--- config.mk ---
export PLATFORM = asap7
export DESIGN_NAME = game_sequencer
export DESIGN_NICKNAME = d
export VERILOG_FILES = /design/src/rtl/game_sequencer.sv
export SDC_FILE = /design/constraint.sdc
export NUM_CORES = 1
export LEC_CHECK = 0
export BUFFER_PORTS_ARGS = -buffer_cell BUFx2_ASAP7_75t_R
export CORE_ASPECT_RATIO = 1.5
export CORE_MARGIN = 2
export CORE_UTILIZATION = 60
export CORNER = BC
export DETAILED_ROUTE_END_ITERATION = 8
export GPL_TIMING_DRIVEN = 0
export PLACE_DENSITY = 0.89
export SLEW_MARGIN = 0
export SYNTH_ARGS = -nofsm -noshare
export SYNTH_HDL_FRONTEND = slang
export SYNTH_SLANG_ARGS = --single-unit
--- constraint.sdc ---
# times in ps, capacitances in fF
create_clock -name clk -period 540 [get_ports clk]
set_input_delay 27 -clock clk [delete_from_list [all_inputs] [get_ports clk]]
set_output_delay 27 -clock clk [all_outputs]
set_load 1 [all_outputs]
--- src/rtl/game_sequencer.sv ---
// Run-time controller for the T-rex game: frame tick, animation timer, speed ramp, score and life cycle.
// Optional pause support is enabled by defining GAME_SEQ_PAUSE_EN.
module game_sequencer #(
  parameter int unsigned FRAME_DIV       = 833333,
  parameter int unsigned SPEED_INIT      = 6,
  parameter int unsigned SPEED_MAX       = 13,
  parameter int unsigned ACCEL_FRAMES    = 600,
  parameter int unsigned SCORE_FRAMES    = 6,
  parameter int unsigned RESTART_HOLDOFF = 30
) (
  input  logic        clk,
  input  logic        rst,
  input  logic        btn_jump,
  input  logic        btn_duck,
`ifdef GAME_SEQ_PAUSE_EN
  input  logic        btn_pause,
`endif
  input  logic        collide,
  output logic        update,
  output logic [5:0]  timer,
  output logic [4:0]  speed,
  output logic        jump,
  output logic        duck,
  output logic        crash,
  output logic        trex_rst,
  output logic [16:0] score,
  output logic [1:0]  game_state
);

  localparam int unsigned DIV_W   = (FRAME_DIV > 1) ? $clog2(FRAME_DIV) : 1;
  localparam int unsigned ACC_W   = (ACCEL_FRAMES > 1) ? $clog2(ACCEL_FRAMES) : 1;
  localparam int unsigned SCR_W   = (SCORE_FRAMES > 1) ? $clog2(SCORE_FRAMES) : 1;
  localparam int unsigned HOLD_W  = (RESTART_HOLDOFF > 0) ? $clog2(RESTART_HOLDOFF + 1) : 1;
  localparam logic [16:0] SCORE_MAX = 17'd99999;

  typedef enum logic [1:0] {
    S_IDLE    = 2'b00,
    S_PLAYING = 2'b01,
`ifdef GAME_SEQ_PAUSE_EN
    S_CRASHED = 2'b10,
    S_PAUSED  = 2'b11
`else
    S_CRASHED = 2'b10
`endif
  } state_t;

  state_t              state, state_n;
  logic [DIV_W-1:0]    div_cnt, div_n;
  logic                tick, tick_n;
  logic [5:0]          timer_n;
  logic [4:0]          speed_n;
  logic [16:0]         score_n;
  logic [ACC_W-1:0]    accel_cnt, accel_n;
  logic [SCR_W-1:0]    score_cnt, score_cnt_n;
  logic [HOLD_W-1:0]   holdoff, holdoff_n;
  logic                btn_prev;
  logic                trex_rst_n;
  logic                jump_edge;
`ifdef GAME_SEQ_PAUSE_EN
  logic                pause_prev;
  logic                pause_edge;
`endif

  // Frame tick is forced low while paused; the divider itself never stops.
`ifdef GAME_SEQ_PAUSE_EN
  assign update     = tick & (state != S_PAUSED);
  assign pause_edge = btn_pause & ~pause_prev;
`else
  assign update     = tick;
`endif
  assign jump_edge  = btn_jump & ~btn_prev;
  assign game_state = state;

  always_ff @(posedge clk) begin
    if (rst) begin
      state      <= S_IDLE;
      div_cnt    <= '0;
      tick       <= 1'b0;
      timer      <= '0;
      speed      <= 5'(SPEED_INIT);
      score      <= '0;
      accel_cnt  <= '0;
      score_cnt  <= '0;
      holdoff    <= '0;
      btn_prev   <= 1'b0;
      trex_rst   <= 1'b0;
`ifdef GAME_SEQ_PAUSE_EN
      pause_prev <= 1'b0;
`endif
    end else begin
      state      <= state_n;
      div_cnt    <= div_n;
      tick       <= tick_n;
      timer      <= timer_n;
      speed      <= speed_n;
      score      <= score_n;
      accel_cnt  <= accel_n;
      score_cnt  <= score_cnt_n;
      holdoff    <= holdoff_n;
      btn_prev   <= btn_jump;
      trex_rst   <= trex_rst_n;
`ifdef GAME_SEQ_PAUSE_EN
      pause_prev <= btn_pause;
`endif
    end
  end

  always_comb begin
    state_n     = state;
    timer_n     = timer;
    speed_n     = speed;
    score_n     = score;
    accel_n     = accel_cnt;
    score_cnt_n = score_cnt;
    holdoff_n   = holdoff;
    trex_rst_n  = 1'b0;
    jump        = 1'b0;
    duck        = 1'b0;
    crash       = 1'b0;

    // Tick is registered so it lines up with the cycle the divider sits at its last count.
    div_n  = (div_cnt == DIV_W'(FRAME_DIV - 1)) ? '0 : div_cnt + DIV_W'(1);
    tick_n = (div_n == DIV_W'(FRAME_DIV - 1));

    if (update) begin
      timer_n = (timer == 6'd59) ? 6'd0 : timer + 6'd1;
    end

    case (state)
      S_IDLE: begin
        jump = btn_jump;
        if (update && btn_jump) begin
          state_n = S_PLAYING;
        end
      end
      S_PLAYING: begin
        jump  = btn_jump;
        duck  = btn_duck & ~btn_jump;
        crash = collide;
`ifdef GAME_SEQ_PAUSE_EN
        if (pause_edge) begin
          state_n = S_PAUSED;
        end else
`endif
        if (update) begin
          if (collide) begin
            state_n   = S_CRASHED;
            holdoff_n = '0;
          end else begin
            if (accel_cnt == ACC_W'(ACCEL_FRAMES - 1)) begin
              accel_n = '0;
              if (speed < 5'(SPEED_MAX)) begin
                speed_n = speed + 5'd1;
              end
            end else begin
              accel_n = accel_cnt + ACC_W'(1);
            end
            if (score_cnt == SCR_W'(SCORE_FRAMES - 1)) begin
              score_cnt_n = '0;
              if (score < SCORE_MAX) begin
                score_n = score + 17'd1;
              end
            end else begin
              score_cnt_n = score_cnt + SCR_W'(1);
            end
          end
        end
      end
      S_CRASHED: begin
        crash = 1'b1;
        // Restart outranks a coincident frame tick; only a fresh press qualifies.
        if (jump_edge && (holdoff == HOLD_W'(RESTART_HOLDOFF))) begin
          state_n     = S_PLAYING;
          trex_rst_n  = 1'b1;
          speed_n     = 5'(SPEED_INIT);
          score_n     = '0;
          accel_n     = '0;
          score_cnt_n = '0;
        end else if (update && (holdoff < HOLD_W'(RESTART_HOLDOFF))) begin
          holdoff_n = holdoff + HOLD_W'(1);
        end
      end
`ifdef GAME_SEQ_PAUSE_EN
      S_PAUSED: begin
        if (pause_edge) begin
          state_n = S_PLAYING;
        end
      end
`endif
      default: begin
        state_n = S_IDLE;
      end
    endcase
  end

endmodule

==> results.yml, run 1 <==
critical_path:
  cpLargestDelayFamily: "simple AND/OR/NAND/NOR gates"
  cp.depth: 6
  critPathRequiredTime_ps: 578
  worst-path-buf-inv: 0
  reg2reg_to: "update"
  r2r_slack_ps: 273
  reg2reg_depth: 6
  crit_path_end: "update"
  crit_type: "register to register"
  worst_ep_arrival_time_ps: 305
  crit_start: "div_cnt[1]"
  worstSetupStartpointType: "register"
  crit_fanout: 7
  max_stage_delay_ps: 54
  worstPathCellList: "OR4x1 > OR4x1 > OR5x1 > OA21x2 > OR5x1 > NOR3x1"
  end_kind: "register"
  timing.rr.start: "div_cnt[1]"
  critical_path.slowest_cell: "DFFHQNx1"
timing:
  maxSlewHeadroom: 0.8262
  fin_tns_setup_ps: 0
  fin_skew_ps: 3.758
  period_share: 0.4951
  hold_viol: 0
  drv_slew: 0
  rsz0062_at_grt: "false"
  fin_crit_ps: 267.4
  setup_violations: 0
  fmaxAchievable_ghz: 3.740
  worstMarginPinSlew_ps: 55.62
power:
  pwr-share-clk: 0.447
  switching_share: 0.2048
  seqPwrFrac: 0.523
  combPwrFrac: 0.030
  powerDensity_mw_per_mm2: 6443
  power_leakage_uw: 0.03769
  p_sw_uw: 78.17
  intPower_uw: 303.6
  power.total_uw: 381.8
  vdd_drop_max_v: 0.001928
yosys:
  syn-num-nets: 418
  yosys_register_bits: 71
  synth_top_area_frac: 0.3998
  postSynth.asyncResetShare: 0
  ys.flop_type: "DFFHQNx1"
  synth_top_cell_by_area: "DFFHQNx1"
  ys_warn_count: 1
  syn_inst: 413
  synth.avg_cell_area_sq_um: 0.1254
  yosysSeqAreaShare: 0.3998
  netlist_area_sq_um: 51.79
  yosysUniqueCellTypes: 31
  ys_top_cells_by_area: "DFFHQNx1 (40%), OR3x1 (5.4%), AND3x1 (5.2%)"
cts:
  htreeDepth: 3
  insertion_delay_ps: 47
  post-cts-setup-buffers: 0
  cts_sinks: 71
  numCtsBuffers: 9
  cts_tree: "built"
  cts_buffer_depth: 2
  cts.clk_slew.worst_paths_ps: 18
  clockRootBuffer: "BUFx4"
die:
  die_w_um: 11.59
  start_util: 0.6233
  pin_count: 40
  die_h_um: 15.38
  num_rows: 41
  dieArea_sq_um: 178.2
  core_sq_um: 83.09
final_layout:
  fin_area_sq_um: 59.25
  final_cell_count_no_fill: 551
  layout-drive-gt1-share: 0.3070
  diodes: 0
  nets: 469
  fillers: 425
  seq_area_sq_um: 20.70
  multi_input_area_sq_um: 27.26
  fin_util: 0.7131
  area_growth_pct: 14.41
placement:
  hpwl_um: 744.6
  dpl-instance-area_sq_um: 57.02
  gp_congestion: 0.5418
  portBuffers: 39
  place_inst: 534
outcome:
  status: "complete, no violations"
routing:
  routedWlPerCell_um: 1.815
  drc: 0
  drt_first_pass_iters: 4
  drtAntennaViolNets: 0
  vias: 3857
  wl_um: 1000
  viasPerCell: 7.000
  initialDrtViolationCount: 148
job:
  cap_violations: 0
global_route:
  overflow: 0
  grt_pass1_wl_um: 1643
  grtUsageTotal: 0.06893
  grt_start_max_net_pins: 12
  grt_pass1_vias: 3637
worst_hold_path:
  hp-start: "collide"
  timing.hold.worst.class: "input port to register"
placed cells by master (no fill, tap or decap), types with 13 or more instances in the layout:
cell | netlist | routed
BUFx2 | 12 | 53
NAND2x1 | 19 | 19
AO32x1 | 13 | 13
INVx1 | 62 | 62
OR3x1 | 32 | 32
AND2x2 | 25 | 25
OA21x2 | 14 | 14
OR2x2 | 18 | 18
AO21x1 | 23 | 23
DFFHQNx1 | 71 | 71
AND3x1 | 31 | 31
OR4x1 | 15 | 15
cells by family after synthesis:
group / synth area share
simple gates: 0.3159
compound gates: 0.1765
buf+inv: 0.07376
flops: 0.3998
xor+xnor: 0.03407
cells in the mapped netlist (all sizes together), types with 2 or more instances:
master	number
OR5	7
BUF	14
NOR3	3
AO32	13
NOR2	10
AOI21	8
OR4	15
AND3	31
OA21	14
INV	62
OA31	2
OR2	18
AND4	6
OAI21	11
XOR2	7
AND2	25
OR3	32
NAND3	4
NAND2	19
AOI211	3
XNOR2	4
OA211	3
AO21	23
AND5	4
DFFHQN	71
how the worst min path moves through the flow:
stage,to,slack [ps],cells past startpoint
floorplan,btn_prev,30,1
global placement,accel_cnt[5],38,1
detailed placement,accel_cnt[5],38,1
CTS,game_state[0],10,4
global route,game_state[0],9,4
finish,game_state[0],10,4
per-layer routing:
metal	wire length [um]	vias up	GRT usage
M5	31	0	0.02154
M3	534	219	0.1537
M2	355	2058	0.1361
M7	0	-	0
M1	-	1533	-
M6	0	0	0
M4	78	47	0.02115
power by group through the flow:
stage	Combinational, uW	Sequential (uW)	Clock [uW]
floorplan	8.83	207	0
global placement	11.2	207	0
detailed placement	11.4	207	0
CTS	11.6	200	171
global route	12.1	199	177
finish	11.6	200	171
through the flow:
step,setup WS [ps],hold slack (ps)
after floorplan,287.9,29.96
after global placement,278.4,37.69
after detailed placement,276.3,38.45
after CTS,274.9,9.637
after global routing,269.2,9.420
final,272.6,10.06
worst min-delay path: cells and delay by family:
family          cells  cell delay, ps
compound gates      3              31
buf+inv             1              12
cell type report:
| class | instances | share of cell area |
|---|---|---|
| inverters | 62 | 0.04577 |
| repair buffers | 40 | 0.04921 |
| plain buffers | 14 | 0.01870 |
| well taps | 82 | 0.04035 |
| multi-input cells | 266 | 0.4601 |
| flip-flops and latches | 71 | 0.3494 |
| clock buffers | 16 | 0.03642 |
state kept, by name (all words and copies together) (netlist names):
register,flops
score_cnt,3
score,17
btn_prev,1
game_state,2
update,1
holdoff,5
accel_cnt,10
timer,6
trex_rst,1
speed,5
div_cnt,20
repair_timing:
| item | CTS | global route |
|---|---|---|
| hold buffers | 1 | 0 |
| gates resized for setup | 0 | 0 |
| hold endpoints to repair | 1 | 0 |
Power figures use the tool's default switching activity.
==> run 2: changes to the inputs <==
--- a/config.mk
+++ b/config.mk
@@ -8,11 +8,11 @@
 export BUFFER_PORTS_ARGS = -buffer_cell BUFx2_ASAP7_75t_R
 export CORE_ASPECT_RATIO = 1.5
 export CORE_MARGIN = 2
-export CORE_UTILIZATION = 60
+export CORE_UTILIZATION = 59
 export CORNER = BC
 export DETAILED_ROUTE_END_ITERATION = 8
 export GPL_TIMING_DRIVEN = 0
-export PLACE_DENSITY = 0.89
+export PLACE_DENSITY = 0.88
 export SLEW_MARGIN = 0
 export SYNTH_ARGS = -nofsm -noshare
 export SYNTH_HDL_FRONTEND = slang
==> constraint.sdc (replaced) <==
# times in ps, capacitances in fF
create_clock -name clk -period 264 [get_ports clk]
set_input_delay 13.2 -clock clk [delete_from_list [all_inputs] [get_ports clk]]
set_output_delay 13.2 -clock clk [all_outputs]
set_load 1 [all_outputs]
==> results.yml, run 2 (same netlist as run 1, synthesis figures left out) <==
outcome:
  status: "complete, no violations"
worst_hold_path:
  hp-start: "rst"
  holdPathStages: 4
  timing.hold.worst.class: "input port to register"
  hold_end: "score[5]"
final_layout:
  fin_area_sq_um: 59.53
  nets: 473
  final_common_cell: "DFFHQNx1"
  diodes: 0
  largest_reg_flops: 20
  layout-drive-gt1-share: 0.3163
  fillers: 412
  top_register: "div_cnt"
  final_cell_mix: "DFFHQNx1 (70), INVx1 (62), BUFx2 (53), OR3x1 (32), AND3x1 (31)"
  biggestRegsByFlops: "div_cnt (20), score (17), accel_cnt (10)"
  area_growth_pct: 14.95
die:
  num_rows: 41
  core_sq_um: 83.69
  pin_count: 40
  start_util: 0.6188
  dieArea_sq_um: 180.3
  die_h_um: 15.47
  die_w_um: 11.65
critical_path:
  critPathRequiredTime_ps: 304
  worst_ep_arrival_time_ps: 298
  end_kind: "register"
  r2r_slack_ps: 6
  crit_fanout: 7
  reg2reg_to: "update"
  reg2reg_depth: 6
  worstSetupStartpointType: "register"
  timing.rr.start: "div_cnt[1]"
  crit_type: "register to register"
placement:
  pre_cts_ws_ps: 0.7767
  gp_congestion: 0.5564
  portBuffers: 39
  dpl-instance-area_sq_um: 57.02
  hpwl_um: 748.4
routing:
  viasPerCell: 6.913
  wl_m4_um: 70
  vias: 3823
  drc: 0
  drt_first_pass_iters: 2
  initialDrtViolationCount: 127
  m2Wirelength_um: 350
  routedWlPerCell_um: 1.817
  drtAntennaViolNets: 0
  wl_um: 1005
  wl_m3_um: 552
timing:
  holdWs_ps: 6.400
  period_share: 0.9788
  finalWorstSetupSlack_ps: 5.606
  fin_crit_ps: 258.4
  worstMarginPinSlew_ps: 55.73
  hold_viol: 0
  drv_slew: 0
  setup_violations: 0
  fin_tns_setup_ps: 0
  maxSlewHeadroom: 0.8258
  fmaxAchievable_ghz: 3.870
  rsz0062_at_grt: "false"
  fin_skew_ps: 3.982
cts:
  cts_sinks: 71
  insertion_delay_ps: 48
  cts_buffer_depth: 2
  cts.clk_slew.worst_paths_ps: 17
  numCtsBuffers: 9
  htreeDepth: 3
  cts_tree: "built"
  clockRootBuffer: "BUFx4"
global_route:
  grt_start_max_net_pins: 12
  overflow: 0
  grt_pass1_vias: 3561
  grtUsageTotal: 0.06722
  grt_pass1_wl_um: 1604
job:
  cap_violations: 0
power:
  vdd_drop_max_v: 0.005362
  powerDensity_mw_per_mm2: 12940
  power_leakage_uw: 0.03823
[run 2: worst max-delay path by stage]
stage | from | to | cells past startpoint
finish | div_cnt[1] | update | 6
global route | div_cnt[1] | update | 6
CTS | holdoff[1] | score[16] | 8
detailed placement | holdoff[1] | score[9] | 8
global placement | div_cnt[1] | update | 6
floorplan | div_cnt[1] | update | 6
[run 2: power by group]
group / switching (uW) / internal (uW) / total, uW
clock network: 145 / 193 / 338
logic: 14.3 / 10.0 / 24.3
registers: 2.28 / 406 / 408
[run 2: layout make-up]
cell class | count | area (sq um) | area share
multi-input combinational | 266 | 27.34 | 0.4592
sequential | 71 | 20.72 | 0.3480
timing repair buffer | 44 | 3.237 | 0.05437
inverter | 62 | 2.712 | 0.04555
tap | 82 | 2.391 | 0.04017
clock buffer | 13 | 1.939 | 0.03257
buffer | 14 | 1.123 | 0.01886
clock inverter | 1 | 0.07290 | 0.001225
[run 2: through the flow]
stage | power [uW] | std cells | util
after detailed placement | 446.3 | 534 | 0.6814
final | 770.3 | 553 | 0.7113
after global routing | 783.0 | 553 | 0.7113
after CTS | 770.3 | 551 | 0.7080
after floorplan | 440.9 | 413 | -
after global placement | 446.2 | 534 | 0.6814
[run 2: repair_timing]
action                                  in CTS  in global routing
resized for setup                            0                  4
hold endpoints to repair                     2                  0
setup buffers                                0                  2
endpoints found under the setup margin       0                  9
hold buffers                                 3                  0
[run 2: metal layers]
| layer | GRT usage | part of all wire | vias to the layer above |
|---|---|---|---|
| M1 | - | - | 1539 |
| M2 | 0.1285 | 0.35 | 2046 |
| M3 | 0.1501 | 0.55 | 194 |
| M4 | 0.02018 | 0.070 | 44 |
| M5 | 0.02476 | 0.031 | 0 |
| M6 | 0 | 0 | 0 |
| M7 | 0 | 0 | - |
[run 2: worst max-delay path, stage by stage, from the launching register on]
cell      delay [ps]
DFFHQNx2          54
OR4x1             40
OR4x2             42
OR5x1             45
OA21x2            23
OR5x1             35
NOR3x1            11
==> run 3: changes to the inputs <==
--- a/config.mk
+++ b/config.mk
@@ -6,13 +6,15 @@
 export NUM_CORES = 1
 export LEC_CHECK = 0
 export BUFFER_PORTS_ARGS = -buffer_cell BUFx2_ASAP7_75t_R
+export CELL_PAD_IN_SITES_DETAIL_PLACEMENT = 0
+export CELL_PAD_IN_SITES_GLOBAL_PLACEMENT = 1
 export CORE_ASPECT_RATIO = 1.5
 export CORE_MARGIN = 2
-export CORE_UTILIZATION = 59
+export CORE_UTILIZATION = 42
 export CORNER = BC
 export DETAILED_ROUTE_END_ITERATION = 8
 export GPL_TIMING_DRIVEN = 0
-export PLACE_DENSITY = 0.88
+export PLACE_DENSITY = 0.84
 export SLEW_MARGIN = 0
 export SYNTH_ARGS = -nofsm -noshare
 export SYNTH_HDL_FRONTEND = slang
==> constraint.sdc (replaced) <==
# times in ps, capacitances in fF
create_clock -name clk -period 210 [get_ports clk]
set_input_delay 10.5 -clock clk [delete_from_list [all_inputs] [get_ports clk]]
set_output_delay 10.5 -clock clk [all_outputs]
set_load 1 [all_outputs]
==> results.yml, run 3 (same netlist as run 1, synthesis figures left out) <==
final_layout:
  seq_area_sq_um: 20.78
  largest_reg_flops: 20
  multi_input_area_sq_um: 27.77
  fillers: 652
  biggestRegsByFlops: "div_cnt (20), score (17), accel_cnt (10)"
  layout-drive-gt1-share: 0.3826
  top_register: "div_cnt"
  final_cell_count_no_fill: 605
  final_cell_mix: "DFFHQNx1 (66), INVx1 (60), BUFx2 (49), BUFx3 (35)"
  area_growth_pct: 23.48
  final_common_cell: "DFFHQNx1"
  nets: 507
  fin_util: 0.5392
  diodes: 0
cts:
  cts_tree: "built"
  clockRootBuffer: "BUFx4"
  cts_buffer_depth: 2
  numCtsBuffers: 9
  cts.clk_slew.worst_paths_ps: 18
  htreeDepth: 3
  insertion_delay_ps: 48
  cts_sinks: 71
placement:
  portBuffers: 39
  gp_congestion: 0.5796
  place_inst: 550
  hpwl_um: 803.2
timing:
  fin_crit_ps: 221.4
  fin_skew_ps: 3.092
  fmaxAchievable_ghz: 4.516
  hold_viol: 0
  period_share: 1.054
  finalWorstSetupSlack_ps: -11.44
  rsz0062_at_grt: "true"
  maxSlewHeadroom: 0.8274
  setup_violations: 8
  worstMarginPinSlew_ps: 55.24
  drv_slew: 0
critical_path:
  critical_path.slowest_cell: "DFFHQNx2"
  worst_ep_arrival_time_ps: 261
  crit_type: "register to register"
  end_kind: "register"
  crit_fanout: 3
  worstSetupStartpointType: "register"
  worst-path-buf-inv: 1
  cp_common_cell: "OR4x1"
  critPathRequiredTime_ps: 250
  cpLargestDelayFamily: "simple AND/OR/NAND/NOR gates"
  max_stage_delay_ps: 44
  worstPathCellList: "OR4x1 > OR4x1 > OR5x1 > BUFx6f > NOR3x2 > XNOR2x2 > AND2x2"
routing:
  vias: 4000
  drc: 0
  wl_um: 1111
  m2Wirelength_um: 386
  wl_m4_um: 84
  routedWlPerCell_um: 1.836
  initialDrtViolationCount: 128
  drtAntennaViolNets: 0
  drt_first_pass_iters: 4
  wl_m3_um: 600
  viasPerCell: 6.612
die:
  core_sq_um: 118.6
  die_h_um: 17.60
  pin_count: 40
  num_rows: 49
  die_w_um: 13.07
  start_util: 0.4367
  dieArea_sq_um: 229.9
power:
  powerDensity_mw_per_mm2: 14990
  vdd_drop_max_v: 0.004126
  power_leakage_uw: 0.04520
global_route:
  grt_pass1_wl_um: 1770
  grt_pass1_vias: 3777
  overflow: 0
  grtUsageTotal: 0.05909
  grt_start_max_net_pins: 13
outcome:
  status: "finished, violations left"
  violations: "negative setup slack"
job:
  cap_violations: 0
worst_hold_path:
  timing.hold.worst.class: "input port to register"
## run 3: metrics by stage
stage | hold slack [ps] | instance area, sq um | total power [uW] | setup WS (ps) | setup TNS, ps
floorplan | 13.46 | 52.23 | 554.6 | -29.83 | -339.8
global placement | 32.09 | 57.93 | 561.8 | -40.21 | -727.5
detailed placement | 32.23 | 57.93 | 562.0 | -41.34 | -743.8
CTS | 4.125 | 62.94 | 964.1 | -14.95 | -65.58
global route | 3.919 | 63.95 | 976.5 | -16.05 | -89.75
finish | 5.850 | 63.95 | 958.3 | -11.44 | -51.04
## run 3: where the power goes
part	internal (uW)	switching, uW
sequential	510	1.36
combinational	13.9	20.2
clock	218	195
total	742	216
## run 3: metal layers
| layer | part of all wire | track usage |
|---|---|---|
| M2 | 0.35 | 0.1144 |
| M3 | 0.54 | 0.1301 |
| M4 | 0.076 | 0.01897 |
| M5 | 0.036 | 0.02115 |
| M6 | 0 | 0 |
| M7 | 0 | 0 |
## run 3: cell type report
type                    instances  area share
flip-flops and latches         71      0.3249
repair buffers                 79      0.1019
multi-input cells             266      0.4343
plain buffers                  13     0.02006
inverters                      62     0.04309
clock buffers                  13     0.02713
clock inverters                 3    0.003876
well taps                      98     0.04469
## run 3: tightest hold or removal path, stage by stage
cell    delay, ps
BUFx2          10
BUFx2          16
BUFx2          15
AND2x2         14
## run 3: repair_timing
| item | in CTS | in global routing |
|---|---|---|
| pin swaps | 13 | 13 |
| hold endpoints to repair | 3 | 0 |
| setup buffers | 29 | 6 |
| gates resized for setup | 6 | 14 |
| endpoints found under the setup margin | 32 | 39 |
| gates cloned | 0 | 1 |
| hold buffers | 4 | 0 |
## run 3: final timing paths
kind | start | slack (ps) | cells past startpoint | to
setup / recovery | div_cnt[6] | -11 | 7 | div_cnt[19]
hold / removal | btn_jump | 6 | 4 | btn_prev
setup reg to reg | div_cnt[6] | -11 | 7 | div_cnt[19]
hold reg to reg | accel_cnt[5] | 38 | 1 | accel_cnt[5]
